[src/rtl/adc_ctrl_pkg.sv]
// Shared types, config-word layout and OSR helpers for the SAR ADC conversion controller.
package adc_ctrl_pkg;

  typedef enum logic [2:0] {
    IDLE      = 3'd0,
    START_H   = 3'd1,
    START_L   = 3'd2,
    WAIT_DONE = 3'd3,
    CAPTURE   = 3'd4
  } state_t;

  localparam int unsigned OSR_W  = 3;
  localparam int unsigned DLY_W  = 5;
  localparam int unsigned EDGE_W = 6;
  localparam int unsigned CFG_W  = 16;
  localparam int unsigned PCNT_W = 9;

  // OSR encodings: start pulses per oversampled result
  localparam logic [OSR_W-1:0] OSR_X1   = 3'd0;
  localparam logic [OSR_W-1:0] OSR_X4   = 3'd1;
  localparam logic [OSR_W-1:0] OSR_X16  = 3'd2;
  localparam logic [OSR_W-1:0] OSR_X64  = 3'd3;
  localparam logic [OSR_W-1:0] OSR_X256 = 3'd4;

  // config_1 = {delay_edge, 4'b0, osr, 3'b0}
  localparam int unsigned CFG1_OSR_LSB  = 3;
  localparam int unsigned CFG1_EDGE_LSB = 10;
  // config_2 = {1'b1, delay, delay, delay}
  localparam int unsigned CFG2_DLY0_LSB = 0;
  localparam int unsigned CFG2_DLY1_LSB = 5;
  localparam int unsigned CFG2_DLY2_LSB = 10;
  localparam int unsigned CFG2_MARK_BIT = 15;

  // Number of start pulses for an OSR code (1 << 2*osr)
  function automatic logic [PCNT_W-1:0] osr_pulses(input logic [OSR_W-1:0] osr);
    logic [PCNT_W-1:0] n;
    case (osr)
      OSR_X1:  n = PCNT_W'(1);
      OSR_X4:  n = PCNT_W'(4);
      OSR_X16: n = PCNT_W'(16);
      OSR_X64: n = PCNT_W'(64);
      default: n = PCNT_W'(256);
    endcase
    return n;
  endfunction

  // Launch is allowed only for osr<=4 and a one-hot delay
  function automatic logic cfg_ok(input logic [OSR_W-1:0] osr, input logic [DLY_W-1:0] dly);
    return (osr <= OSR_X256) && (dly != '0) && ((dly & (dly - DLY_W'(1))) == '0);
  endfunction

  function automatic logic [CFG_W-1:0] pack_cfg1(input logic [EDGE_W-1:0] dedge,
                                                 input logic [OSR_W-1:0]  osr);
    logic [CFG_W-1:0] c;
    c = '0;
    c[CFG1_EDGE_LSB +: EDGE_W] = dedge;
    c[CFG1_OSR_LSB +: OSR_W]   = osr;
    return c;
  endfunction

  function automatic logic [CFG_W-1:0] pack_cfg2(input logic [DLY_W-1:0] dly);
    logic [CFG_W-1:0] c;
    c = '0;
    c[CFG2_MARK_BIT]             = 1'b1;
    c[CFG2_DLY2_LSB +: DLY_W]    = dly;
    c[CFG2_DLY1_LSB +: DLY_W]    = dly;
    c[CFG2_DLY0_LSB +: DLY_W]    = dly;
    return c;
  endfunction

endpackage

[src/rtl/adc_ctrl_fifo.sv]
// Synchronous result FIFO; full/empty from an extra pointer wrap bit.
// Push and pop in the same cycle are both honoured, including when full.
module adc_ctrl_fifo #(
  parameter int unsigned DEPTH = 4,
  parameter int unsigned WIDTH = 16
) (
  input  logic             clk,
  input  logic             rst_n,
  input  logic             i_push,
  input  logic [WIDTH-1:0] i_wdata,
  input  logic             i_pop,
  output logic [WIDTH-1:0] o_rdata,
  output logic             o_valid,
  output logic             o_full
);

  localparam int unsigned AW = $clog2(DEPTH);

  logic [AW:0]      r_wr_ptr;
  logic [AW:0]      r_rd_ptr;
  logic [WIDTH-1:0] r_mem [DEPTH];
  logic             w_empty;
  logic             w_wr_en;
  logic             w_rd_en;

  assign w_empty = (r_wr_ptr == r_rd_ptr);
  assign o_full  = (r_wr_ptr[AW] != r_rd_ptr[AW]) && (r_wr_ptr[AW-1:0] == r_rd_ptr[AW-1:0]);
  assign w_rd_en = i_pop && !w_empty;
  assign w_wr_en = i_push && (!o_full || w_rd_en);
  assign o_valid = !w_empty;
  assign o_rdata = r_mem[r_rd_ptr[AW-1:0]];

  // Pointer advance
  always_ff @(posedge clk or negedge rst_n) begin
    if (!rst_n) begin
      r_wr_ptr <= '0;
      r_rd_ptr <= '0;
    end else begin
      if (w_wr_en) r_wr_ptr <= r_wr_ptr + (AW+1)'(1);
      if (w_rd_en) r_rd_ptr <= r_rd_ptr + (AW+1)'(1);
    end
  end

  // Storage; cleared so the head reads 0 out of reset
  always_ff @(posedge clk or negedge rst_n) begin
    if (!rst_n) begin
      r_mem <= '{default: '0};
    end else if (w_wr_en) begin
      r_mem[r_wr_ptr[AW-1:0]] <= i_wdata;
    end
  end

endmodule

[src/rtl/adc_conv_ctrl.sv]
// SAR ADC conversion initiator: launches start pulse trains, waits for the
// synchronized finish edge and queues results for the host.
// Optional feature macro: ADC_CTRL_TIMEOUT_EN (WAIT_DONE watchdog).
module adc_conv_ctrl
  import adc_ctrl_pkg::*;
#(
  parameter int unsigned FIFO_DEPTH  = 4,
  parameter int unsigned START_HI    = 4,
  parameter int unsigned START_LO    = 4,
  parameter int unsigned TIMEOUT_CYC = 4096
) (
  input  logic        clk,
  input  logic        rst_n,
  input  logic        enable,
  input  logic        trigger,
  input  logic [15:0] period,
  input  logic [2:0]  cfg_osr,
  input  logic [4:0]  cfg_delay,
  input  logic [5:0]  cfg_delay_edge,
  output logic        start_conversion_out,
  output logic [15:0] config_1_out,
  output logic [15:0] config_2_out,
  input  logic        conversion_finished_in,
  input  logic [15:0] result_in,
  output logic [15:0] rd_data,
  output logic        rd_valid,
  input  logic        rd_ready,
  output logic        busy,
  output logic        overflow,
  output logic        cfg_err,
  output logic        timeout,
  input  logic        clr
);

  localparam int unsigned RES_W  = 16;
  localparam int unsigned PER_W  = 16;
  localparam int unsigned PH_MAX = (START_HI > START_LO) ? START_HI : START_LO;
  localparam int unsigned PH_W   = (PH_MAX > 1) ? $clog2(PH_MAX) : 1;

  state_t            r_state;
  logic              r_busy;
  logic              r_start;
  logic [CFG_W-1:0]  r_cfg1;
  logic [CFG_W-1:0]  r_cfg2;
  logic [PCNT_W-1:0] r_pcnt;
  logic [PCNT_W-1:0] r_ptarget;
  logic [PH_W-1:0]   r_ph;
  logic [PER_W-1:0]  r_period_cnt;
  logic              r_fin_meta;
  logic              r_fin_sync;
  logic              r_fin_prev;
  logic              r_overflow;
  logic              r_cfg_err;

  logic              w_fin_rise;
  logic              w_launch_req;
  logic              w_cfg_ok;
  logic              w_launch;
  logic              w_push;
  logic              w_pop;
  logic              w_full;
  logic              w_rd_valid;
  logic [RES_W-1:0]  w_rd_data;

  assign w_fin_rise   = r_fin_sync & ~r_fin_prev;
  assign w_launch_req = (r_state == IDLE) && (trigger || (enable && (r_period_cnt >= period)));
  assign w_cfg_ok     = cfg_ok(cfg_osr, cfg_delay);
  assign w_launch     = w_launch_req && w_cfg_ok;
  assign w_push       = (r_state == CAPTURE);
  assign w_pop        = w_rd_valid && rd_ready;

  // 2-FF synchronizer plus a delayed copy for rising-edge detect
  always_ff @(posedge clk or negedge rst_n) begin
    if (!rst_n) begin
      r_fin_meta <= 1'b0;
      r_fin_sync <= 1'b0;
      r_fin_prev <= 1'b0;
    end else begin
      r_fin_meta <= conversion_finished_in;
      r_fin_sync <= r_fin_meta;
      r_fin_prev <= r_fin_sync;
    end
  end

  // Saturating cycles-since-launch counter for continuous mode
  always_ff @(posedge clk or negedge rst_n) begin
    if (!rst_n) begin
      r_period_cnt <= '0;
    end else if (w_launch) begin
      r_period_cnt <= '0;
    end else if (r_period_cnt != '1) begin
      r_period_cnt <= r_period_cnt + PER_W'(1);
    end
  end

`ifdef ADC_CTRL_TIMEOUT_EN
  localparam int unsigned TO_W = 16;
  logic [TO_W-1:0] r_to_cnt;
  logic            r_timeout;
  logic            w_to_hit;

  assign w_to_hit = (r_state == WAIT_DONE) && !w_fin_rise &&
                    (r_to_cnt == TO_W'(TIMEOUT_CYC - 1));
  assign timeout  = r_timeout;

  // Watchdog counts cycles spent in WAIT_DONE
  always_ff @(posedge clk or negedge rst_n) begin
    if (!rst_n) begin
      r_to_cnt <= '0;
    end else if (r_state != WAIT_DONE) begin
      r_to_cnt <= '0;
    end else begin
      r_to_cnt <= r_to_cnt + TO_W'(1);
    end
  end

  // Sticky watchdog flag
  always_ff @(posedge clk or negedge rst_n) begin
    if (!rst_n) begin
      r_timeout <= 1'b0;
    end else if (w_to_hit) begin
      r_timeout <= 1'b1;
    end else if (clr) begin
      r_timeout <= 1'b0;
    end
  end
`else
  logic w_unused_timeout_cyc;
  assign w_unused_timeout_cyc = (TIMEOUT_CYC == 0);
  assign timeout = 1'b0;
`endif

  // Sticky error flags; a new event wins over a same-cycle clear
  always_ff @(posedge clk or negedge rst_n) begin
    if (!rst_n) begin
      r_overflow <= 1'b0;
      r_cfg_err  <= 1'b0;
    end else begin
      if (clr) begin
        r_overflow <= 1'b0;
        r_cfg_err  <= 1'b0;
      end
      if (w_push && w_full && !w_pop) r_overflow <= 1'b1;
      if (w_launch_req && !w_cfg_ok)  r_cfg_err  <= 1'b1;
    end
  end

  // Sequencer: pulse train, wait for finish, capture
  always_ff @(posedge clk or negedge rst_n) begin
    if (!rst_n) begin
      r_state   <= IDLE;
      r_busy    <= 1'b0;
      r_start   <= 1'b0;
      r_cfg1    <= '0;
      r_cfg2    <= '0;
      r_pcnt    <= '0;
      r_ptarget <= '0;
      r_ph      <= '0;
    end else begin
      case (r_state)
        IDLE: begin
          if (w_launch) begin
            r_cfg1    <= pack_cfg1(cfg_delay_edge, cfg_osr);
            r_cfg2    <= pack_cfg2(cfg_delay);
            r_ptarget <= osr_pulses(cfg_osr);
            r_pcnt    <= '0;
            r_ph      <= '0;
            r_start   <= 1'b1;
            r_busy    <= 1'b1;
            r_state   <= START_H;
          end
        end
        START_H: begin
          if (r_ph == PH_W'(START_HI - 1)) begin
            r_ph    <= '0;
            r_start <= 1'b0;
            r_state <= START_L;
          end else begin
            r_ph <= r_ph + PH_W'(1);
          end
        end
        START_L: begin
          if (r_ph == PH_W'(START_LO - 1)) begin
            r_ph   <= '0;
            r_pcnt <= r_pcnt + PCNT_W'(1);
            if (r_pcnt + PCNT_W'(1) == r_ptarget) begin
              r_state <= WAIT_DONE;
            end else begin
              r_start <= 1'b1;
              r_state <= START_H;
            end
          end else begin
            r_ph <= r_ph + PH_W'(1);
          end
        end
        WAIT_DONE: begin
          if (w_fin_rise) begin
            r_state <= CAPTURE;
          end
`ifdef ADC_CTRL_TIMEOUT_EN
          else if (w_to_hit) begin
            r_state <= IDLE;
            r_busy  <= 1'b0;
          end
`endif
        end
        CAPTURE: begin
          r_state <= IDLE;
          r_busy  <= 1'b0;
        end
        default: begin
          r_state <= IDLE;
          r_busy  <= 1'b0;
          r_start <= 1'b0;
        end
      endcase
    end
  end

  adc_ctrl_fifo #(
    .DEPTH (FIFO_DEPTH),
    .WIDTH (RES_W)
  ) u_fifo (
    .clk     (clk),
    .rst_n   (rst_n),
    .i_push  (w_push),
    .i_wdata (result_in),
    .i_pop   (w_pop),
    .o_rdata (w_rd_data),
    .o_valid (w_rd_valid),
    .o_full  (w_full)
  );

  assign start_conversion_out = r_start;
  assign config_1_out         = r_cfg1;
  assign config_2_out         = r_cfg2;
  assign busy                 = r_busy;
  assign rd_data              = w_rd_data;
  assign rd_valid             = w_rd_valid;
  assign overflow             = r_overflow;
  assign cfg_err              = r_cfg_err;

endmodule
[config.mk]
export PLATFORM = asap7
export DESIGN_NAME = adc_conv_ctrl
export DESIGN_NICKNAME = d
export VERILOG_FILES = /design/src/rtl/adc_ctrl_pkg.sv /design/src/rtl/adc_ctrl_fifo.sv /design/src/rtl/adc_conv_ctrl.sv
export SDC_FILE = /design/constraint.sdc
export NUM_CORES = 1
export LEC_CHECK = 0
export CAP_MARGIN = 20
export CORE_MARGIN = 1
export CORE_UTILIZATION = 40
export CORNER = WC
export DETAILED_ROUTE_END_ITERATION = 7
export DONT_BUFFER_PORTS = 1
export GPL_TIMING_DRIVEN = 0
export REMOVE_ABC_BUFFERS = 1
export SYNTH_ARGS = -nofsm -noshare
export SYNTH_HDL_FRONTEND = slang
export SYNTH_SLANG_ARGS = --single-unit
export TNS_END_PERCENT = 100
[constraint.sdc]
# times in ps, capacitances in fF
create_clock -name clk -period 640 [get_ports clk]
set_input_delay 128 -clock clk [delete_from_list [all_inputs] [get_ports clk]]
set_output_delay 128 -clock clk [all_outputs]
set_load 5 [all_outputs]
==> flow_metrics.env, run 1 <==
export IMPL_yosysMostFrequentCell="DFFASRHQNx1"
export IMPL_synth_lib_cells_used_distinct=34
export IMPL_critical_path_startpoint_type="flop"
export IMPL_totalWireLength_mm=2.10
export IMPL_cts_htree_levels=4
export IMPL_syn_cell_area_um2=104
export IMPL_synth_top_cell_by_area="DFFASRHQNx1"
export IMPL_design_core_area_um2=256
export IMPL_grt_setup_unrepaired="no"
export IMPL_num_nets_final=919
export IMPL_clock_tree_buffer_depth=2
export IMPL_synth_cells=747
export IMPL_fp_dieH_um=18.1
export IMPL_post_dp_hpwl_mm=1.35
export IMPL_detailedPlace_worstSlack_ps=-114
export IMPL_rows=59
export IMPL_clockRootBuffer="BUFx4"
export IMPL_antenna_violating_nets_post_route=0
export IMPL_comb_power_share_pct=32.6
export IMPL_finalWeightedCongestion=0.540
export IMPL_cell_internal_pwr_mw=0.321
export IMPL_timing_critical_path_required_ps=731
export IMPL_synthToLayoutAreaGrowth_pct=13.9
export IMPL_period_minus_slack_ps=623
export IMPL_grt_remaining_overflow=0
export IMPL_layout_cells_non_filler=996
export IMPL_cp_end_kind="flop"
export IMPL_worst_r2r_cell_count=10
export IMPL_power_frac_seq_pct=26.4
export IMPL_worstSetupPathType="reg -> reg"
export IMPL_leakage_nw=1280
export IMPL_timing_hold_worst_class="in -> reg"
export IMPL_irDropWorstVdd_mv=2.18
export IMPL_post_route_cell_area_um2=118
export IMPL_timing_critical_path_depth=10
export IMPL_grt_pass1_wl_mm=3.29
export IMPL_dp_cells=942
export IMPL_ys_seq_area_share_pct=45.9
export IMPL_status="completed"
export IMPL_clkPwrFrac_pct=41.0
export IMPL_crit_family="simple AND/OR/NAND/NOR gates"
export IMPL_power_total_mw=0.494
export IMPL_critical_path_max_fanout=10
export IMPL_nFillCells=1347
export IMPL_tritoncts_clock_tree="done"
export IMPL_timing_max_cap_violations=0
export IMPL_postSynth_topFlopCell="DFFASRHQNx1"
export IMPL_min_delay_path_depth=1
export IMPL_grt_total_usage_pct=7.89
export IMPL_vias=6942
export IMPL_finish_utilization_pct=46.2
export IMPL_maximum_number_of_pins_on_one_net_before_global_route_repair=127
export IMPL_area_enclosed_by_the_die_boundary_um2=328
export IMPL_power_net_switching_mw=0.172
export IMPL_critPathArrivalTime_ps=713
export IMPL_ys_warn_count=1
export IMPL_setup_viol=0
export IMPL_finalCritPeriodShare_pct=97.3
export IMPL_placedInstanceArea_um2=110
export IMPL_antenna_cells=0
export IMPL_worst_pin_slew_ps=254
export IMPL_die_w_um=18.1
export IMPL_cp_cell_sequence="XOR2x2 -> OR4x1 -> AND4x1 -> BUFx6f -> INVx1 -> OR3x2 -> BUFx6f -> BUFx6f -> NAND2x1 -> OA21x2"
export IMPL_drive_gt1_share_pct=22.8
export IMPL_reg_clk_slew_reported_paths_ps=22
export IMPL_clock_sink_count=126
export IMPL_ys_top_cells_by_area="DFFASRHQNx1 46%, AO21x1 7.8%, NAND2x1 5.6%, BUFx2 4.6%, OA21x2 3.7%"
export IMPL_maxClockFrequency_ghz=1.61
export IMPL_routed_via_density=6.97
export IMPL_final_max_slew_violation_count=0
export IMPL_worstPathBufferInverterCount=4
export IMPL_setup_tns_final_ps=0
export IMPL_synthesis_area_per_instance_um2=0.139
export IMPL_first_pass_iteration_count_of_the_detailed_router=4
export IMPL_num_io_pins=107
export IMPL_routedWlPerCell_um=2.11
export IMPL_critPathSlowestCell="DFFASRHQNx1"
export IMPL_tritoncts_num_buffers=17
export IMPL_cpPeakStageDelay_ps=114
export IMPL_drt_initial_drc_count=170
export IMPL_area_share_of_the_leading_cell_type_in_the_synthesized_netlist_pct=45.9
export IMPL_synth_seq_cells=126
export IMPL_placement_io_buffers=0
export IMPL_fin_worst_skew_ps=7.84
export IMPL_route_detailed_drc=0
export IMPL_synthTopCellsByCount="126 x DFFASRHQNx1, 93 x AO21x1, 83 x INVx1, 67 x NAND2x1, 65 x BUFx2"
export IMPL_start_util_pct=40.6
export IMPL_timing_final_ws_setup_ps=17.4
export IMPL_grt_pass1_vias=6468
export IMPL_final_hold_viol_count=0
export IMPL_synth_async_reset_ratio_pct=100
export IMPL_power_per_cell_area_nw_per_um2=4170
export IMPL_critical_path_most_common_cell="BUFx6f"
export IMPL_clock_latency_ps=124
export IMPL_timing_slew_headroom_pct=20.7
export IMPL_swShare_pct=34.8
export IMPL_hold_ws_ps=7.61
## final timing paths
kind                               endpoint  slack (ps)                from
setup / recovery           u_fifo.r_mem[25]          17  u_fifo.r_rd_ptr[0]
hold / removal             config_1_out[10]           8   cfg_delay_edge[0]
setup reg to reg           u_fifo.r_mem[25]          17  u_fifo.r_rd_ptr[0]
hold reg to reg                  r_fin_sync          67          r_fin_meta
max in group asynchronous   u_fifo.r_mem[1]         410               rst_n
min in group asynchronous  u_fifo.r_mem[27]          23               rst_n
## layout make-up
type	instances	area, um2	share of cell area (%)
Tie cell	134	5.86	4.95
Timing Repair Buffer	34	4.36	3.68
Multi-Input combinational cell	470	48.0	40.5
Inverter	83	3.65	3.08
Clock inverter	6	0.525	0.443
Clock buffer	25	4.88	4.12
Tap cell	118	3.44	2.91
Sequential cell	126	47.8	40.3
## power groups by stage
stage | sequential (mW) | clock [mW] | combinational [mW]
after floorplan | 0.149 | 0 | 0.116
after global placement | 0.154 | 0 | 0.128
after detailed placement | 0.138 | 0 | 0.147
after CTS | 0.131 | 0.204 | 0.159
after global routing | 0.131 | 0.212 | 0.168
final | 0.131 | 0.202 | 0.161
## kinds of logic after synthesis
family / after synthesis / share of synthesized area, %
buffers and inverters: 151 / 8.41
AO/OA/AOI/OAI: 187 / 18.2
XOR/XNOR: 34 / 5.24
adder cells (fa/ha/maj): 4 / 0.505
flip-flops: 126 / 45.9
other: 2 / 0.0841
AND/OR/NAND/NOR: 243 / 21.7
## registers in the layout, indices dropped and copies added, names as in the netlist
name                  cells
u_fifo.r_mem             64
r_period_cnt             16
r_pcnt                    9
config_1_out              8
config_2_out              6
r_ptarget                 5
r_state                   3
u_fifo.r_rd_ptr           3
u_fifo.r_wr_ptr           3
r_ph                      2
busy                      1
cfg_err                   1
overflow                  1
r_fin_meta                1
r_fin_prev                1
r_fin_sync                1
start_conversion_out      1
## metal layers
layer  up-vias  global-route usage (%)  wire [um]
M4          76                    3.41        228
M2        3873                    18.1        798
M1        2618                       -          -
M5           0                    2.36         71
M3         375                    15.2       1010
M7           -                       0          0
M6           0                       0          0
## cell usage in the layout (no fill, tap or decap), types with 15 or more instances in the layout
cell type | synthesis | layout
DFFASRHQNx1 | 126 | 126
AND3x1 | 40 | 40
NOR2x1 | 32 | 32
XNOR2x2 | 21 | 21
OA211x2 | 21 | 21
BUFx10 | 0 | 20
OR3x1 | 24 | 23
AO21x1 | 93 | 89
INVx1 | 83 | 82
OA21x2 | 38 | 38
AND4x1 | 34 | 34
NAND2x1 | 67 | 66
TIEHIx1 | 1 | 126
AND2x2 | 15 | 15
## what timing repair did
item | in CTS | in global routing
endpoints found under the hold margin | 128 | 14
setup buffers | 9 | 0
endpoints found under the setup margin | 102 | 10
pin swaps | 2 | 1
hold buffers | 3 | 7
gates cloned | 2 | 0
Power figures use the tool's default switching activity.
==> run 2: changes to the inputs <==
Settings changed: CORE_MARGIN 1 to 2.5.
==> run 2 against run 1 <==
Net effect: critical path depth fell by 3; sequential power barely moved; routed wire length rose by 6.8%; highest routed layer unchanged; clock-buffer cell count fell by 6; critical endpoint is now r_ph[1].
==> flow_metrics.env, run 2 (same netlist as run 1, synthesis figures left out) <==
export IMPL_status="completed"
export IMPL_routedWlPerCell_um=2.25
export IMPL_finalCritPeriodShare_pct=97.5
export IMPL_area_enclosed_by_the_die_boundary_um2=446
export IMPL_design_core_area_um2=251
export IMPL_critical_path_startpoint_type="flop"
export IMPL_die_w_um=21.1
export IMPL_synthToLayoutAreaGrowth_pct=13.9
export IMPL_worst_r2r_cell_count=7
export IMPL_cell_internal_pwr_mw=0.295
export IMPL_critPathArrivalTime_ps=735
export IMPL_tritoncts_num_buffers=17
export IMPL_grt_pass1_vias=6196
export IMPL_setup_viol=0
export IMPL_setup_tns_final_ps=0
export IMPL_reg_clk_slew_reported_paths_ps=23
export IMPL_maxClockFrequency_ghz=1.60
export IMPL_timing_hold_worst_class="in -> reg"
export IMPL_finalWeightedCongestion=0.527
export IMPL_dp_cells=941
export IMPL_clock_latency_ps=126
export IMPL_drt_initial_drc_count=174
export IMPL_clockRootBuffer="BUFx4"
export IMPL_grt_total_usage_pct=5.97
export IMPL_setup_reg_to_reg_worst_slack_ps=16
export IMPL_r2r_end="r_ph[1]"
export IMPL_antenna_cells=0
export IMPL_final_hold_viol_count=0
export IMPL_placement_io_buffers=0
export IMPL_power_per_cell_area_nw_per_um2=4040
export IMPL_r2r_start="r_period_cnt[15]"
export IMPL_fp_dieH_um=21.1
export IMPL_endpoint="r_ph[1]"
export IMPL_antenna_violating_nets_post_route=0
export IMPL_grt_pass1_wl_mm=3.44
export IMPL_critical_path_max_fanout=15
export IMPL_num_io_pins=107
export IMPL_comb_power_share_pct=33.7
export IMPL_fin_worst_skew_ps=10.1
export IMPL_drive_gt1_share_pct=22.7
export IMPL_num_nets_final=923
export IMPL_clock_sink_count=126
export IMPL_maximum_number_of_pins_on_one_net_before_global_route_repair=127
export IMPL_tritoncts_clock_tree="done"
export IMPL_nFillCells=1327
export IMPL_timing_critical_path_required_ps=751
export IMPL_grt_remaining_overflow=0
export IMPL_period_minus_slack_ps=624
export IMPL_clock_tree_buffer_depth=2
export IMPL_route_detailed_drc=0
export IMPL_worstSetupPathType="reg -> reg"
export IMPL_cts_htree_levels=4
export IMPL_largest_register_ffs=64
export IMPL_worst_pin_slew_ps=252
export IMPL_largest_register="u_fifo.r_mem"
export IMPL_mostFrequentLayoutCells="126 x DFFASRHQNx1, 126 x TIEHIx1, 93 x AO21x1"
export IMPL_clkPwrFrac_pct=38.9
export IMPL_cp_end_kind="flop"
export IMPL_power_frac_seq_pct=27.4
export IMPL_swShare_pct=38.0
export IMPL_timing_max_cap_violations=0
export IMPL_rows=58
export IMPL_post_dp_hpwl_mm=1.53
export IMPL_grt_setup_unrepaired="no"
export IMPL_routed_via_density=7.03
export IMPL_start_util_pct=41.4
export IMPL_irDropWorstVdd_mv=2.24
export IMPL_vias=7027
export IMPL_leakage_nw=1270
export IMPL_totalWireLength_mm=2.25
export IMPL_final_max_slew_violation_count=0
export IMPL_top_regs="u_fifo.r_mem (64), r_period_cnt (16), r_pcnt (9)"
export IMPL_timing_slew_headroom_pct=21.2
export IMPL_first_pass_iteration_count_of_the_detailed_router=4
export IMPL_layout_cells_non_filler=999
export IMPL_power_net_switching_mw=0.182
export IMPL_crit_start="r_period_cnt[15]"
[run 2: worst min path at each step]
| stage | from | endpoint | slack [ps] | cells past startpoint |
|---|---|---|---|---|
| floorplan | r_fin_meta | r_fin_sync | 67 | 1 |
| global placement | r_fin_meta | r_fin_sync | 69 | 1 |
| detailed placement | r_fin_meta | r_fin_sync | 69 | 1 |
| CTS | cfg_delay_edge[5] | config_1_out[15] | 1 | 1 |
| global route | cfg_delay[1] | config_2_out[11] | 0.05 | 1 |
| finish | conversion_finished_in | r_fin_meta | 7 | 1 |
[run 2: final cells by class]
class                   instances  area, um2  area share, %
multi-input cells             470       47.9           40.5
clock inverters                13       1.53           1.29
tie cells                     134       5.86           4.95
inverters                      83       3.65           3.08
clock buffers                  19       3.62           3.05
repair buffers                 38       4.71           3.98
flip-flops and latches        126       47.8           40.3
well taps                     116       3.38           2.86
[run 2: power by group through the flow]
stage	Sequential, mW	Clock, mW	Combinational, mW
after global placement	0.155	0	0.131
after detailed placement	0.138	0	0.152
after CTS	0.132	0.188	0.160
final	0.131	0.186	0.161
after global routing	0.131	0.195	0.171
after floorplan	0.149	0	0.116
[run 2: layer usage]
metal  vias to the layer above  track usage, %  wire length [um]
M7                           -               0                 0
M4                          75            3.40               287
M2                        3928            12.9               832
M3                         397            10.9              1020
M1                        2627               -                 -
M5                           0            2.29               110
M6                           0               0                 0
[run 2: metrics by stage]
| stage | area (um2) | utilization [%] | power, mW | setup slack, ps | hold slack (ps) |
|---|---|---|---|---|---|
| 2_1_floorplan | 105 | - | 0.265 | -403 | 67.2 |
| 3_3_place_gp | 108 | 43.0 | 0.285 | -612 | 69.1 |
| 3_5_place_dp | 110 | 43.8 | 0.290 | -107 | 69.4 |
| 4_1_cts | 117 | 46.4 | 0.480 | 12.7 | 1.13 |
| 5_1_grt | 118 | 47.1 | 0.497 | 0.0819 | 0.0485 |
| 6_report | 118 | 47.1 | 0.478 | 16.2 | 6.82 |
[run 2: repair_timing]
item,4_1_cts,5_1_grt
pin swaps,2,1
cloned,2,0
hold buffers,3,12
endpoints found under the setup margin,85,16
setup buffers,5,2
hold endpoints to repair,128,24
[run 2: critical path: stages (launching register included)]
cell and delay (ps):
DFFASRHQNx1 126, XNOR2x2 74, OR5x1 82, AO21x1 40, NAND2x1 36, AOI22x1 80
AND2x2 90, OA211x2 76
==> run 3: changes to the inputs <==
Settings changed: CORE_MARGIN 2.5 to 1, PLACE_DENSITY set to 0.56, SKIP_LAST_GASP set to 1.
==> run 3 against run 2 <==
Net effect: critical path depth is the same; first-iteration DRC count down 16%; clock skew shrank 0.99 ps; via count up 2.5%; worst hold slack improved by 0.16 ps; clock power grew 3%; die area down 26%; fmax is 0.58% higher; register-to-register slack better by 6 ps; clock-buffer cell count up 6; total power grew 1.8%.
==> flow_metrics.env, run 3 (same netlist as run 1, synthesis figures left out) <==
export IMPL_status="completed"
export IMPL_final_max_slew_violation_count=0
export IMPL_irDropWorstVdd_mv=2.18
export IMPL_detailedPlace_worstSlack_ps=-111
export IMPL_cp_cell_sequence="BUFx6f -> BUFx6f -> BUFx6f -> BUFx6f -> NAND2x1 -> OA211x2 -> AO21x2"
export IMPL_route_detailed_drc=0
export IMPL_maximum_number_of_pins_on_one_net_before_global_route_repair=127
export IMPL_placement_io_buffers=0
export IMPL_timing_critical_path_required_ps=512
export IMPL_finalCritPeriodShare_pct=96.9
export IMPL_grt_pass1_wl_mm=3.47
export IMPL_num_nets_final=917
export IMPL_drive_gt1_share_pct=22.6
export IMPL_power_total_mw=0.487
export IMPL_worstSetupPathType="reg -> out"
export IMPL_post_route_cell_area_um2=118
export IMPL_totalWireLength_mm=2.22
export IMPL_tritoncts_num_buffers=17
export IMPL_placedInstanceArea_um2=110
export IMPL_tritoncts_clock_tree="done"
export IMPL_routed_via_density=7.24
export IMPL_mostFrequentLayoutCells="126 x DFFASRHQNx1, 126 x TIEHIx1, 91 x AO21x1"
export IMPL_grt_pass1_vias=6775
export IMPL_cp_end_kind="output port"
export IMPL_grt_setup_unrepaired="no"
export IMPL_hold_ws_ps=6.97
export IMPL_die_w_um=18.1
export IMPL_first_pass_iteration_count_of_the_detailed_router=3
export IMPL_fin_worst_skew_ps=9.08
export IMPL_worstPathBufferInverterCount=4
export IMPL_design_core_area_um2=256
export IMPL_antenna_violating_nets_post_route=0
export IMPL_critical_path_most_common_cell="BUFx6f"
export IMPL_routedWlPerCell_um=2.23
export IMPL_antenna_cells=0
export IMPL_grt_remaining_overflow=0
export IMPL_cpPeakStageDelay_ps=105
export IMPL_crit_family="buffers and inverters"
export IMPL_nFillCells=1303
export IMPL_synthToLayoutAreaGrowth_pct=13.5
export IMPL_clockRootBuffer="BUFx4"
export IMPL_largest_register_ffs=64
export IMPL_start_util_pct=40.6
export IMPL_top_regs="u_fifo.r_mem (64), r_period_cnt (16), r_pcnt (9)"
export IMPL_maxClockFrequency_ghz=1.61
export IMPL_fp_dieH_um=18.1
export IMPL_period_minus_slack_ps=620
export IMPL_timing_slew_headroom_pct=22.2
export IMPL_clock_sink_count=126
export IMPL_regArea_um2=47.8
export IMPL_timing_final_ws_setup_ps=19.8
export IMPL_critPathSlowestCell="DFFASRHQNx1"
export IMPL_power_per_cell_area_nw_per_um2=4120
export IMPL_leakage_nw=1270
export IMPL_area_enclosed_by_the_die_boundary_um2=328
export IMPL_reg_clk_slew_reported_paths_ps=23
export IMPL_finalWeightedCongestion=0.534
export IMPL_timing_hold_worst_class="in -> reg"
export IMPL_grt_total_usage_pct=8.30
export IMPL_critical_path_max_fanout=9
export IMPL_critical_path_startpoint_type="flop"
export IMPL_post_dp_hpwl_mm=1.46
export IMPL_final_hold_viol_count=0
export IMPL_critPathArrivalTime_ps=492
export IMPL_setup_viol=0
export IMPL_multi_input_comb_area_um2=48.0
export IMPL_rows=59
export IMPL_clock_tree_buffer_depth=2
export IMPL_vias=7204
export IMPL_worst_pin_slew_ps=249
export IMPL_clock_latency_ps=125
export IMPL_num_io_pins=107
export IMPL_drt_initial_drc_count=147
export IMPL_largest_register="u_fifo.r_mem"
export IMPL_timing_max_cap_violations=0
export IMPL_cts_htree_levels=4
run 3: changes by cell type in the layout (fill, tap and decap cells not counted), moves of 2 or more:
cell	previous run	this run
AO21x2	0	2
INVx6	3	1
AO21x1	93	91
INVx5	6	1
BUFx10	16	19
BUFx2	20	17
INVx3	1	4
run 3: timing repair:
| item | 4_1_cts | 5_1_grt |
|---|---|---|
| setup buffers | 7 | 3 |
| cloned | 2 | 0 |
| setup endpoints to repair | 103 | 16 |
| hold endpoints to repair | 128 | 16 |
| pin swaps | 2 | 1 |
| hold buffers | 3 | 3 |
run 3: final timing paths:
check,start,to,slack (ps),cells after the start
setup / recovery,u_fifo.r_rd_ptr[1],rd_data[12],20,7
hold / removal,cfg_osr[2],r_ptarget[8],7,1
setup reg to reg,r_period_cnt[15],r_ph[1],22,7
hold reg to reg,r_fin_meta,r_fin_sync,68,1
max in group asynchronous,rst_n,config_1_out[4],406,4
min in group asynchronous,rst_n,u_fifo.r_mem[16],27,2
run 3: per-layer routing:
layer	GRT usage, %	wire length (um)	up-vias
M5	2.52	83	0
M7	0	0	-
M3	17.4	1120	466
M2	17.3	758	4054
M4	3.47	248	69
M6	0	0	0
M1	-	-	2615
run 3: where the power goes:
part | leakage [nW] | internal (mW) | switching [mW]
sequential | 292 | 0.128 | 0.00298
clock | 101 | 0.117 | 0.0751
combinational | 880 | 0.0678 | 0.0949
total | 1270 | 0.313 | 0.173
run 3: through the flow:
step                TNS [ps]  util (%)  cells
detailed placement     -5931      43.0    943
global placement      -38211      42.2    929
global route               0      46.1    995
CTS                        0      45.5    987
finish                     0      46.1    995
floorplan             -22237         -    811
run 3: layout make-up:
cell class	count	share of cell area, %
multi-input combinational	470	40.6
sequential	126	40.4
tie	134	4.96
clock buffer	25	3.85
timing repair buffer	32	3.61
inverter	83	3.09
tap	118	2.91
clock inverter	7	0.506
run 3: worst reg2reg max path, stage by stage (launching register included):
cell and delay, ps:
DFFASRHQNx1 126, XNOR2x2 75, OR5x1 86, AO21x1 42
NAND2x1 33, AOI22x1 76, AND2x2 88, OA211x2 78
